## src/rtl/aer_pkg.sv

```systemverilog
// Shared constants and receiver FSM state encoding for the AER receive path.
package aer_pkg;
  localparam int N_CH   = 16;
  localparam int ADDR_W = 4;

  typedef enum logic [1:0] {
    IDLE = 2'd0,
    ACK  = 2'd1,
    GAP  = 2'd2
  } rx_state_t;
endpackage

```

## src/rtl/aer_addr_fifo.sv

```systemverilog
// First-word-fall-through address buffer; head entry is visible while not empty.
module aer_addr_fifo #(
  parameter int ADDR_W     = 4,
  parameter int FIFO_DEPTH = 8,
  parameter int PTR_W      = $clog2(FIFO_DEPTH),
  parameter int CNT_W      = $clog2(FIFO_DEPTH) + 1
) (
  input  logic              clk,
  input  logic              rst,
  input  logic              i_push,
  input  logic [ADDR_W-1:0] i_data,
  input  logic              i_pop,
  output logic [ADDR_W-1:0] o_head,
  output logic              o_full,
  output logic              o_empty,
  output logic [CNT_W-1:0]  o_count
);
  logic [ADDR_W-1:0] r_mem [FIFO_DEPTH];
  logic [PTR_W-1:0]  r_wr_ptr;
  logic [PTR_W-1:0]  r_rd_ptr;
  logic [CNT_W-1:0]  r_count;
  logic              w_push;
  logic              w_pop;

  assign o_full  = (r_count == CNT_W'(FIFO_DEPTH));
  assign o_empty = (r_count == '0);
  assign o_count = r_count;
  assign o_head  = r_mem[r_rd_ptr];

  // Both qualifiers use the registered flags, so a pop never opens a slot for a same-edge push.
  assign w_push = i_push && !o_full;
  assign w_pop  = i_pop && !o_empty;

  always_ff @(posedge clk) begin
    if (w_push) begin
      r_mem[r_wr_ptr] <= i_data;
    end
  end

  always_ff @(posedge clk) begin
    if (rst) begin
      r_wr_ptr <= '0;
      r_rd_ptr <= '0;
      r_count  <= '0;
    end else begin
      if (w_push) r_wr_ptr <= r_wr_ptr + PTR_W'(1);
      if (w_pop)  r_rd_ptr <= r_rd_ptr + PTR_W'(1);
      case ({w_push, w_pop})
        2'b10:   r_count <= r_count + CNT_W'(1);
        2'b01:   r_count <= r_count - CNT_W'(1);
        default: r_count <= r_count;
      endcase
    end
  end
endmodule

```

## src/rtl/aer_receiver.sv

```systemverilog
// AER link receiver: 4-phase-style req/ack handling with a 3-cycle accept loop,
// address buffering, and one-hot replay to the next layer over valid/ready.
module aer_receiver #(
  parameter int N_CH       = aer_pkg::N_CH,
  parameter int ADDR_W     = aer_pkg::ADDR_W,
  parameter int FIFO_DEPTH = 8,
  parameter int CNT_W      = 16
) (
  input  logic                          clk,
  input  logic                          rst,
  input  logic                          req_in,
  input  logic [ADDR_W-1:0]             addr_in,
  output logic                          ack_out,
  output logic                          out_valid,
  input  logic                          out_ready,
  output logic [ADDR_W-1:0]             out_addr,
  output logic [N_CH-1:0]               spikes_out,
  output logic [$clog2(FIFO_DEPTH):0]   fifo_count,
  output logic [CNT_W-1:0]              event_count,
  output logic [1:0]                    o_state
);
  import aer_pkg::*;

  // Handshake: a downstream transfer happens on any edge where out_valid && out_ready;
  // out_valid never drops without a transfer, and out_addr/spikes_out are stable while it is high.

  rx_state_t           r_state;
  rx_state_t           w_state_nxt;
  logic [CNT_W-1:0]    r_event_count;
  logic                w_full;
  logic                w_empty;
  logic                w_push;
  logic                w_pop;
  logic [ADDR_W-1:0]   w_head;

  assign w_push = (r_state == IDLE) && req_in && !w_full;
  assign w_pop  = out_valid && out_ready;

  always_comb begin
    w_state_nxt = r_state;
    case (r_state)
      IDLE:    if (w_push) w_state_nxt = ACK;
      ACK:     w_state_nxt = GAP;
      GAP:     w_state_nxt = IDLE;
      default: w_state_nxt = IDLE;
    endcase
  end

  always_ff @(posedge clk) begin
    if (rst) begin
      r_state       <= IDLE;
      r_event_count <= '0;
    end else begin
      r_state <= w_state_nxt;
      if (w_push && (r_event_count != '1)) begin
        r_event_count <= r_event_count + CNT_W'(1);
      end
    end
  end

  aer_addr_fifo #(
    .ADDR_W     (ADDR_W),
    .FIFO_DEPTH (FIFO_DEPTH)
  ) u_fifo (
    .clk     (clk),
    .rst     (rst),
    .i_push  (w_push),
    .i_data  (addr_in),
    .i_pop   (w_pop),
    .o_head  (w_head),
    .o_full  (w_full),
    .o_empty (w_empty),
    .o_count (fifo_count)
  );

  // ack_out decodes the registered state only, so it is glitch-free and exactly one cycle wide.
  assign ack_out     = (r_state == ACK);
  assign out_valid   = !w_empty;
  assign out_addr    = out_valid ? w_head : '0;
  assign spikes_out  = out_valid ? ({{(N_CH-1){1'b0}}, 1'b1} << out_addr) : '0;
  assign event_count = r_event_count;
  assign o_state     = r_state;
endmodule

```

## config.mk

```make
export PLATFORM = ihp-sg13g2
export DESIGN_NAME = aer_receiver
export DESIGN_NICKNAME = d
export VERILOG_FILES = /design/src/rtl/aer_pkg.sv /design/src/rtl/aer_addr_fifo.sv /design/src/rtl/aer_receiver.sv
export SDC_FILE = /design/constraint.sdc
export NUM_CORES = 1
export LEC_CHECK = 0
export ABC_AREA = 1
export BUFFER_PORTS_ARGS = -buffer_cell sg13g2_buf_2
export CELL_PAD_IN_SITES_DETAIL_PLACEMENT = 0
export CELL_PAD_IN_SITES_GLOBAL_PLACEMENT = 1
export CORE_ASPECT_RATIO = 0.8
export CORE_UTILIZATION = 28
export CTS_BUF_LIST = sg13g2_buf_16
export CTS_CLUSTER_DIAMETER = 30
export DETAILED_ROUTE_END_ITERATION = 7
export GPL_TIMING_DRIVEN = 0
export PLACE_DENSITY = 0.53
export SLEW_MARGIN = 20
export SYNTH_ARGS = -nofsm -noshare
export SYNTH_HDL_FRONTEND = slang
export SYNTH_SLANG_ARGS = --single-unit
export TNS_END_PERCENT = 100
```

## constraint.sdc

```tcl
create_clock -name clk -period 1.6 [get_ports clk]
set_input_delay 0 -clock clk [delete_from_list [all_inputs] [get_ports clk]]
set_output_delay 0 -clock clk [all_outputs]
set_load 0.01 [all_outputs]
```

# Word level (Yosys, flattened, before mapping)
# Memory sizes are Yosys's and may differ from the RTL's. A register that Yosys moved wholly into a read port is not among the register bits.
# Index checks and enable logic that the tools add are counted.
# classes
n_reduce_logical	11
n_shift	1
n_eq_ne	6
addsub	5
muxes	9
# op_table
operator	n
$add 16x1->16 const B	1
$mux 16	1
$ne 16x16->1 const B	1
$shl 1x4->16 const A	1
$pmux 4 s2	1
$add 3x1->3 const B	2
$logic_and 1x1->1	6
$mux 3	2
$add 4x1->4 const B	1
$eq 2x1->1 const B	2
$eq 4x4->1 const B	1
$logic_not 4->1	1
$mux 4	1
$pmux 2 s2	1
$sub 4x1->4 const B	1
$eq 2x2->1 const B	1
$logic_not 1->1	2
$logic_not 2->1	1
$mux 1	2
$mux 2	1
$ne 2x1->1 const B	1
$reduce_bool 2->1	1
# word_totals
ff_bits	28
ramBits	32
n_memories	1
# mem_list
memory	depth	word_bits	rd	rd_clocked_by_memory_dff	wr	line	source
u_fifo.r_mem	8	4	1	1	1	aer_addr_fifo.sv:18	logic [ADDR_W-1:0] r_mem [FIFO_DEPTH];

# Longest topological paths before layout
# Gate-level depths: netlist of the first run.
# depth
ltp_word	6
mapped_depth	13
ltp_nobuf	13

# Cells and area by module
# From an unflattened synthesis of the first run, not the netlist that was laid out.
# hier_totals
cells_unflattened	412
area_unflattened_um2	6012.8
# by_module_without_submodules
module	area_each_um2	n_inst	cells_per_inst
aer_addr_fifo	3924.4	1	253
aer_receiver	2088.4	1	159

# Worst setup path after synthesis of the first run
# Ideal clock, no wire load.
# synth_path
kind	reg-to-reg
startpoint	register r_event_count[0], in the netlist event_count[0]
endpoint	register r_event_count[9], in the netlist event_count[9]
path_buffers	1
path_stages_with_launch	13
setup_time_ns	0.118
arrival_ns	1.546
path_slack_ns	-0.064
period_less_slack_ns	1.664
cell_sequence	dfrbpq_1 > nand2_2 > nor3_2 > nand4_1 > nor3_2 > nand4_1 > nor3_2 > nand3_1 > buf_4 > nand2_2 > inv_8 > nor2_2 > nor2_2
# synth_between
elab_chain_cells	2
# synth_rtl
item	line	source
start: declaration	aer_receiver.sv:29	logic [CNT_W-1:0] r_event_count;
start signal: assignment	aer_receiver.sv:56	r_event_count <= r_event_count + CNT_W'(1);
parallel branches: the longest is 2 deep, another holds $add 16x1->16	n/a	
# Parallel ways; which one is timed is not known.
# A chain may end at the register's enable or synchronous reset.

# Final worst setup path of the first run
# layout_path
startpoint	register r_event_count[2], in the netlist event_count[2]
endpoint	register r_event_count[2], in the netlist event_count[2]
# Same word-level chain as after synthesis.

==> metrics.yaml, run 1 <==
synthSimpleGateAreaFrac_pct: 25.05
area_delta_synth_final_pct: 46.94
path_max_fanout: 8
grt.busiest_layer: "Metal2"
grt_first_pass_wirelength_um: 22100
clkLatencyLatePin_ns: 0.22
cts_sinks: 63
grt_use_total_pct: 6.003
rrSetupSlack_ns: -0.10
coreArea_mm2: 0.02104
status: "finished with violations"
slew_headroom_pct: 81.46
drt_iter0_drc: 132
ant_nets: 0
final_area_mm2: 0.008854
antenna_found_initial: 0
synth_cell_types: 24
finalWorstSetupSlack_ns: -0.1045
cts_buffers: 17
muxShareOfSynthArea_pct: 0
p_per_area_mw_per_mm2: 723.5
mostFrequentLayoutCell: "buf_1"
metal3_usage_pct: 11.04
cts.clk_slew.worst_paths_ns: 0.02
finalMaxSlewViolations: 0
htreeDepth: 4
seq_area_mm2: 0.003097
dieArea_mm2: 0.03308
ys_seq_area_share_pct: 51.22
grt-ovfl-total: 0
grt_max_degree: 17
drive_gt1_share_pct: 24.92
post_dp_cell_area_mm2: 0.007024
mostFrequentLayoutCells: "buf_1 (69), tiehi (63), buf_2 (62), inv_1 (58), dfrbpq_1 (57)"
crit_type: "flip-flop to flip-flop"
wirelength_um: 14220
drv_fanout: 1
cp_num_buf_inv: 6
remaining_drc_errors: 0
drv_cap: 0
final.fill_count: 1351
violations: "max-fanout violations, negative setup slack"
fmax_mhz: 586.7
rows: 34
use_metal2_pct: 13.05
metal4_usage_pct: 0.03940
worstSetupEndpointType: "flip-flop"
synth-seq-cells: 63
boundaryPins: 52
setup_viol: 14
grt_pass1_vias: 3391
cpLargestDelayFamily: "simple AND/OR/NAND/NOR gates"
dp_hpwl_um: 9919
cpMaxStageDelayCell: "dfrbpq_2"
path_cells: "inv_4, nor3_2, nand4_1, buf_2, nor3_2, nand4_1, buf_2, nor3_2, nand3_1, buf_4, buf_8, buf_16, nand3_1, nand2_1, nor2_2"
clk_path_buf_depth: 2
synth_comb_area_leader: "simple AND/OR/NAND/NOR gates"
ys_warn_count: 1
cpPeakStageDelay_ns: 0.20
layout.nets: 637
fin_skew_ns: 0.008560
synth_compound_area_share_pct: 13.61
min_period_over_period_pct: 106.5
wl_per_cell_um: 22.15
taps: 0
finalHoldViolations: 0
synth_cells: 405
die_h_um: 166.2
first_pass_iters: 4
num_vias: 3165
multiInputGateArea_mm2: 0.002562
synth-xor-area-share_pct: 2.650
critPathArrivalTime_ns: 1.80
min_period_ns: 1.704
hp-class: "input pin to flip-flop"
p_leak_nw: 809.6
io_buffers: 51
vias_per_cell: 4.930
peakVddDrop_v: 0.04840
place_congestion: 0.5523
diodes: 0
die-width_um: 199.0
synth_area_mm2: 0.006026
clockRootBuffer: "buf_16"
cp-start-kind: "flip-flop"
start_util_pct: 28.64
worst_slew_pin_slew_ns: 0.4649
required_ns: 1.70
avgSynthCellArea_um2: 14.88
post-place-ws_ns: -0.6072
crit_top_cell: "nor3_2"
cts_tree: "built"
rsz0062_at_grt: "yes"
## path summary, 6_finish.rpt
check / startpoint / cells past startpoint / end
worst max-delay path: event_count[2]$_SDFFE_PP0P_ / 15 / event_count[2]$_SDFFE_PP0P_
worst min-delay path: req_in / 5 / o_state[0]$_SDFFE_PP0P_
worst max register to register: event_count[2]$_SDFFE_PP0P_ / 15 / event_count[2]$_SDFFE_PP0P_
worst min register to register: u_fifo.r_rd_ptr[2]$_SDFFE_PP0P_ / 1 / u_fifo.r_rd_ptr[2]$_SDFFE_PP0P_
## state kept, by name, indices dropped and copies added, names as in the netlist, named ones only
| name | count |
|---|---|
| u_fifo.r_mem | 32 |
| event_count | 16 |
| u_fifo.o_count | 4 |
| u_fifo.r_rd_ptr | 3 |
| u_fifo.r_wr_ptr | 3 |
| o_state | 2 |
## layer usage
layer | routed length, um | part of all wire, %
Metal2 | 7007 | 49
Metal3 | 7141 | 50
Metal4 | 65 | 0.46
Metal5 | 7 | 0.049
## worst register-to-register path: cells and delay by family (launching register included)
family / cells / stage delay [ns]
DFF: 1 / 0.20
and+or+nand+nor: 9 / 0.86
buffers and inverters: 6 / 0.52
## layout make-up
class / count / share of cell area (%)
inverter: 54 / 3.791
clock inverter: 15 / 0.9221
buffer: 9 / 1.455
timing repair buffer: 145 / 16.05
clock buffer: 17 / 8.709
multi-input combinational: 276 / 28.93
sequential: 63 / 34.98
tie: 63 / 5.164
## repair_timing
item,in CTS,in global routing
pin swaps,16,17
endpoints found under the hold margin,15,0
resized for setup,32,30
hold buffers,5,0
endpoints found under the setup margin,52,69
setup buffers,74,25
## cells in the mapped netlist
master    instances  area (um2)
buf_1             6       43.55
a21o_1            1       12.70
xnor2_1          11       159.7
inv_2             1       7.258
inv_1            52       283.0
inv_8             1       18.14
nor3_1           14       127.0
tiehi             1       7.258
nand2_1          55       399.2
a221oi_1          1       14.52
nand4_1           3       32.66
nand2b_1          2       18.14
nand3_1          36       326.6
nor3_2            3       48.99
o21ai_1          53       480.8
nand2_2           7       76.20
nor2_1           41       297.6
nor2b_1           1       9.072
a21oi_2           4       58.06
buf_8             2       47.17
nor2_2           16       174.2
a21oi_1          28       254.0
dfrbpq_1         63        3086
buf_4             3       43.55
## cell families (layout without fill, tap and decap cells)
kind of cell	after synthesis	count (layout)
buf+inv	65	240
other cells	1	63
compound gates	87	87
flops	63	63
simple gates	178	178
xor+xnor	11	11
## metrics by stage
| stage | power, W | instances | TNS [ns] | hold slack [ns] | utilization (%) |
|---|---|---|---|---|---|
| detailed placement | 0.003978 | 529 | -13.11 | 0.1812 | 33.39 |
| global route | 0.006739 | 642 | -3.829 | 0.06624 | 42.09 |
| global placement | 0.003948 | 518 | -6.642 | 0.1803 | 33.01 |
| finish | 0.006406 | 642 | -1.105 | 0.06782 | 42.09 |
| CTS | 0.006339 | 632 | -2.114 | 0.08666 | 41.07 |
| floorplan | 0.003456 | 467 | -0.1726 | 0.05872 | - |
## power breakdown
group / internal (W) / switching, W
clock network: 0.00156 / 0.000636
registers: 0.00255 / 0.000121
logic: 0.000634 / 0.000904
total: 0.00474 / 0.00166
(Power assumes the default switching activity.)
==> inputs of run 2 (changes only) <==
--- a/config.mk
+++ b/config.mk
@@ -10,6 +10,7 @@
 export CELL_PAD_IN_SITES_DETAIL_PLACEMENT = 0
 export CELL_PAD_IN_SITES_GLOBAL_PLACEMENT = 1
 export CORE_ASPECT_RATIO = 0.8
+export CORE_MARGIN = 20
 export CORE_UTILIZATION = 28
 export CTS_BUF_LIST = sg13g2_buf_16
 export CTS_CLUSTER_DIAMETER = 30
==> constraint.sdc (replaced) <==
create_clock -name clk -period 1.6 [get_ports clk]
set_input_delay 0.16 -clock clk [delete_from_list [all_inputs] [get_ports clk]]
set_output_delay 0.16 -clock clk [all_outputs]
set_load 0.01 [all_outputs]
==> run 2 against run 1 <==
  * The flow still finishes with violations (max-fanout violations, negative setup slack)
  * Largest cell class unchanged
  * Clock-buffer cell count did not move
  * Wire length rose by 0.44%
  * Largest power group unchanged
  * Final cell count rose by 0.47%
  * Critical path type unchanged
==> metrics.yaml, run 2 (synthesis gave the netlist of run 1 again) <==
die_h_um: 171.2
crit_type: "flip-flop to flip-flop"
grt_use_total_pct: 5.560
postCtsHoldBufs: 0
min_period_over_period_pct: 108.3
wirelength_um: 14280
htreeDepth: 4
min_from: "rst"
die-width_um: 204.0
placed_cells: 529
clkLatencyLatePin_ns: 0.21
wl_per_cell_um: 22.14
grt_max_degree: 17
vias_per_cell: 4.986
fmax_mhz: 577.3
grt-ovfl-total: 0
final.fill_count: 1331
fin_skew_ns: 0.007207
setup_viol: 7
p_comb_share_pct: 24.7
antenna_found_initial: 0
place_congestion: 0.5528
finalMaxSlewViolations: 0
remaining_drc_errors: 0
taps: 0
first_pass_iters: 4
area_delta_synth_final_pct: 49.11
layout.nets: 640
rsz0062_at_grt: "yes"
p_per_area_mw_per_mm2: 717.2
fin_hold_ws_ns: 0.1176
mostFrequentLayoutCells: "buf_1 (74), tiehi (63), buf_2 (63), inv_1 (59), dfrbpq_1 (57)"
diodes: 0
peakVddDrop_v: 0.007645
dieArea_mm2: 0.03493
drive_gt1_share_pct: 26.98
total_power_w: 0.006444
intPower_w: 0.004755
status: "finished with violations"
required_ns: 1.70
finalHoldViolations: 0
slew_headroom_pct: 88.22
p_leak_nw: 805.6
rrSetupSlack_ns: -0.13
final_area_mm2: 0.008985
cts_tree: "built"
p_switching_w: 0.001688
finalWorstSetupSlack_ns: -0.1321
rows: 34
dp_hpwl_um: 9976
io_buffers: 51
worst_slew_pin_slew_ns: 0.2953
mostFrequentLayoutCell: "buf_1"
hp-class: "input pin to flip-flop"
clockRootBuffer: "buf_16"
min_path_cells: 2
cts.clk_slew.worst_paths_ns: 0.02
path_max_fanout: 3
startpoint: "event_count[2]$_SDFFE_PP0P_"
min_period_ns: 1.732
cp-start-kind: "flip-flop"
rr_worst_depth: 22
drv_fanout: 1
drt_iter0_drc: 176
worstSetupEndpointType: "flip-flop"
p_sw_share_pct: 26.19
grt_first_pass_wirelength_um: 21400
timing.rr.end: "event_count[2]$_SDFFE_PP0P_"
fin_cells: 645
start_util_pct: 28.64
pwr-share-clk_pct: 33.9
largest_register_ffs: 32
r2r-start: "event_count[2]$_SDFFE_PP0P_"
post-route-util_pct: 42.71
post_dp_cell_area_mm2: 0.007024
boundaryPins: 52
grt_pass1_vias: 3216
coreArea_mm2: 0.02104
num_vias: 3216
drv_cap: 0
regMostFlops: "u_fifo.r_mem"
ant_nets: 0
cts_sinks: 63
cts_buffers: 17
holdPathEnd: "u_fifo.r_wr_ptr[0]$_SDFFE_PP0P_"
critPathArrivalTime_ns: 1.83
clk_path_buf_depth: 2
pwr-share-seq_pct: 41.4
violations: "max-fanout violations, negative setup slack"
==> run 2: power groups by stage <==
stage	sequential [W]	clock (W)	combinational, W
finish	0.00267	0.00218	0.00159
global route	0.00270	0.00230	0.00177
floorplan	0.00267	0	0.000786
detailed placement	0.00268	0	0.00130
CTS	0.00267	0.00222	0.00149
global placement	0.00268	0	0.00127
==> run 2: layer usage <==
| layer | track usage (%) | vias to the layer above | routed length (um) |
|---|---|---|---|
| Metal5 | 0 | - | 0 |
| Metal2 | 12.20 | 1386 | 6877 |
| Metal1 | - | 1778 | - |
| Metal3 | 10.24 | 52 | 7187 |
| Metal4 | 0 | 0 | 218 |
==> run 2: stage by stage <==
stage,worst slack (ns),setup TNS (ns)
final,-0.1321,-0.2412
after global routing,-0.2734,-3.950
after CTS,-0.1685,-2.081
after detailed placement,-0.6103,-16.75
after global placement,-0.3555,-9.195
after floorplan,-0.01743,-0.1726
==> run 2: how the worst max path moves through the flow <==
stage	cells after the start	endpoint	slack [ns]
floorplan	12	event_count[9]$_SDFFE_PP0P_	-0.02
global placement	12	event_count[9]$_SDFFE_PP0P_	-0.36
detailed placement	13	event_count[9]$_SDFFE_PP0P_	-0.61
CTS	13	event_count[2]$_SDFFE_PP0P_	-0.17
global route	22	event_count[2]$_SDFFE_PP0P_	-0.27
finish	22	event_count[2]$_SDFFE_PP0P_	-0.13
==> run 2: final cells by class <==
class	instances	area, um2	area share [%]
Inverter	54	333.9	3.716
Tie cell	63	457.2	5.089
Buffer	9	152.4	1.696
Clock inverter	15	81.65	0.9087
Timing Repair Buffer	148	1470	16.36
Clock buffer	17	771.1	8.582
Sequential cell	63	3097	34.47
Multi-Input combinational cell	276	2622	29.18
==> run 2: repair_timing <==
item                                    CTS  global route
gates resized for setup                  48            34
endpoints found under the setup margin   53            59
setup buffers                            72            34
pin swaps                                17            22
==> run 2: worst max-delay path: stages (launching register included) <==
cell and delay (ns):
dfrbpq_2 0.20, buf_1 0.07, buf_1 0.06, buf_1 0.06
buf_1 0.06, buf_1 0.07, buf_1 0.06, buf_1 0.07
buf_1 0.07, buf_1 0.07, buf_1 0.07, buf_1 0.07
buf_1 0.07, buf_1 0.07, buf_1 0.06, buf_1 0.07
buf_1 0.07, buf_1 0.07, buf_1 0.06, buf_1 0.06
buf_1 0.07, nor2_2 0.04, nor2_2 0.05
==> inputs of run 3 (changes only) <==
--- a/config.mk
+++ b/config.mk
@@ -11,12 +11,12 @@
 export CELL_PAD_IN_SITES_GLOBAL_PLACEMENT = 1
 export CORE_ASPECT_RATIO = 0.8
 export CORE_MARGIN = 20
-export CORE_UTILIZATION = 28
+export CORE_UTILIZATION = 40
 export CTS_BUF_LIST = sg13g2_buf_16
 export CTS_CLUSTER_DIAMETER = 30
 export DETAILED_ROUTE_END_ITERATION = 7
 export GPL_TIMING_DRIVEN = 0
-export PLACE_DENSITY = 0.53
+export PLACE_DENSITY = 0.73
 export SLEW_MARGIN = 20
 export SYNTH_ARGS = -nofsm -noshare
 export SYNTH_HDL_FRONTEND = slang
==> run 3 against run 2 <==
  * Setup slack improved by 0.053 ns
  * Sequential share of layout area rose by 1.4 points
  * Design area decreased by 3.9%
  * The run still ends with max-fanout violations, negative setup slack unresolved
  * Sequential cell count unchanged
  * Critical path type unchanged
  * Clock skew decreased by 0.0015 ns
  * Largest cell class unchanged
  * Via count decreased by 4.0%
  * Combinational power shrank 4%
  * Clock-buffer cell count did not move
  * Worst hold slack worse by 0.0071 ns
  * Final cell count fell by 6.2%
==> metrics.yaml, run 3 (synthesis gave the netlist of run 1 again) <==
path_max_fanout: 3
min_period_ns: 1.679
dieArea_mm2: 0.02654
post_dp_cell_area_mm2: 0.007024
clockRootBuffer: "buf_16"
final_area_mm2: 0.008635
start_util_pct: 41.62
antenna_found_initial: 0
fin_skew_ns: 0.005714
slew_headroom_pct: 81.66
hp-class: "input pin to flip-flop"
wl_per_cell_um: 20.78
mostFrequentLayoutCells: "tiehi (63), buf_2 (59), dfrbpq_1 (57), inv_1 (56), o21ai_1 (53)"
rsz0062_at_grt: "yes"
min_period_over_period_pct: 104.9
crit_type: "flip-flop to flip-flop"
ant_nets: 0
drv_fanout: 1
min_from: "rst"
worstSetupEndpointType: "flip-flop"
grt-ovfl-total: 0
diodes: 0
grt_first_pass_wirelength_um: 19360
cp-start-kind: "flip-flop"
rows: 28
mostFrequentLayoutCell: "tiehi"
clk_path_buf_depth: 2
setup_viol: 14
vias_per_cell: 5.101
fin_hold_ws_ns: 0.1105
cts_buffers: 17
clkLatencyLatePin_ns: 0.21
critPathArrivalTime_ns: 1.77
cts_tree: "built"
grt_max_degree: 17
final.fill_count: 805
finalMaxSlewViolations: 0
remaining_drc_errors: 0
taps: 0
boundaryPins: 52
die-width_um: 177.2
r2r-start: "event_count[1]$_SDFFE_PP0P_"
p_per_area_mw_per_mm2: 736.6
num_vias: 3086
post-route-util_pct: 59.64
seq_area_mm2: 0.003097
coreArea_mm2: 0.01448
regMostFlops: "u_fifo.r_mem"
wirelength_um: 12570
io_buffers: 51
area_delta_synth_final_pct: 43.30
startpoint: "event_count[1]$_SDFFE_PP0P_"
grt_use_total_pct: 6.569
peakVddDrop_v: 0.008110
cts_sinks: 63
drive_gt1_share_pct: 27.27
violations: "max-fanout violations, negative setup slack"
worst_slew_pin_slew_ns: 0.4599
status: "finished with violations"
wl_metal2_um: 6307
multiInputGateArea_mm2: 0.002587
finalHoldViolations: 0
htreeDepth: 4
die_h_um: 149.8
first_pass_iters: 4
finalWorstSetupSlack_ns: -0.07876
cts.clk_slew.worst_paths_ns: 0.02
drt_iter0_drc: 167
place_congestion: 0.5659
fmax_mhz: 595.7
post-place-ws_ns: -0.5670
p_leak_nw: 419.6
metal3WireLength_um: 6153
grt_pass1_vias: 3201
drv_cap: 0
dp_hpwl_um: 9140
required_ns: 1.69
wl_metal4_um: 108
largest_register_ffs: 32
layout.nets: 600
## run 3: cell count changes in the layout (fill, tap and decap cells not counted), sizes merged
cell / change
buf: -40
## run 3: routing by layer
layer / share of wire [%] / track usage, % / up-vias
Metal1: - / - / 1708
Metal2: 50 / 14.79 / 1361
Metal3: 49 / 11.81 / 17
Metal4: 0.86 / 0 / 0
Metal5: 0 / 0 / -
## run 3: what timing repair did
item                       CTS  global route
setup endpoints to repair   50            57
hold buffers                 0             0
pin swaps                   14            38
setup buffers               45            17
resized for setup           45            32
## run 3: path summary, 6_finish.rpt
kind         cells past startpoint                         endpoint  slack [ns]
max                             19      event_count[6]$_SDFFE_PP0P_       -0.08
min                              2  u_fifo.r_wr_ptr[0]$_SDFFE_PP0P_        0.11
max reg2reg                     19      event_count[6]$_SDFFE_PP0P_       -0.08
min reg2reg                      1  u_fifo.r_rd_ptr[2]$_SDFFE_PP0P_        0.28
## run 3: worst max-delay path, stage by stage (launching register included)
cell and delay [ns]:
dfrbpq_2 0.19, nand2_2 0.06, nor3_2 0.09, buf_1 0.09, buf_1 0.06, buf_1 0.07
buf_1 0.07, buf_1 0.06, buf_1 0.07, buf_1 0.06, buf_1 0.07, buf_1 0.07
buf_1 0.06, buf_1 0.11, nand2_2 0.08, nor2_2 0.06, xnor2_1 0.09, nand3_1 0.09
nand2_1 0.07, nor2_2 0.04
## run 3: report_power, final
| part | switching, W | total [W] | internal, W |
|---|---|---|---|
| clock | 0.000603 | 0.00216 | 0.00156 |
| combinational | 0.000903 | 0.00152 | 0.000617 |
| sequential | 0.000127 | 0.00268 | 0.00255 |
| total | 0.00163 | 0.00636 | 0.00473 |
## run 3: final cells by class
cell class | count | area share (%)
clock inverters | 15 | 0.9456
clock buffers | 17 | 8.930
plain buffers | 9 | 1.765
tie cells | 63 | 5.295
flip-flops and latches | 63 | 35.87
inverters | 54 | 3.929
multi-input cells | 276 | 29.96
repair buffers | 108 | 13.30
## run 3: stage by stage
step | instances | TNS (ns) | total power [W]
floorplan | 467 | -0.1726 | 0.003456
global placement | 518 | -6.989 | 0.003917
detailed placement | 529 | -12.49 | 0.003960
CTS | 597 | -1.582 | 0.006304
global route | 605 | -3.526 | 0.006661
finish | 605 | -0.7481 | 0.006361
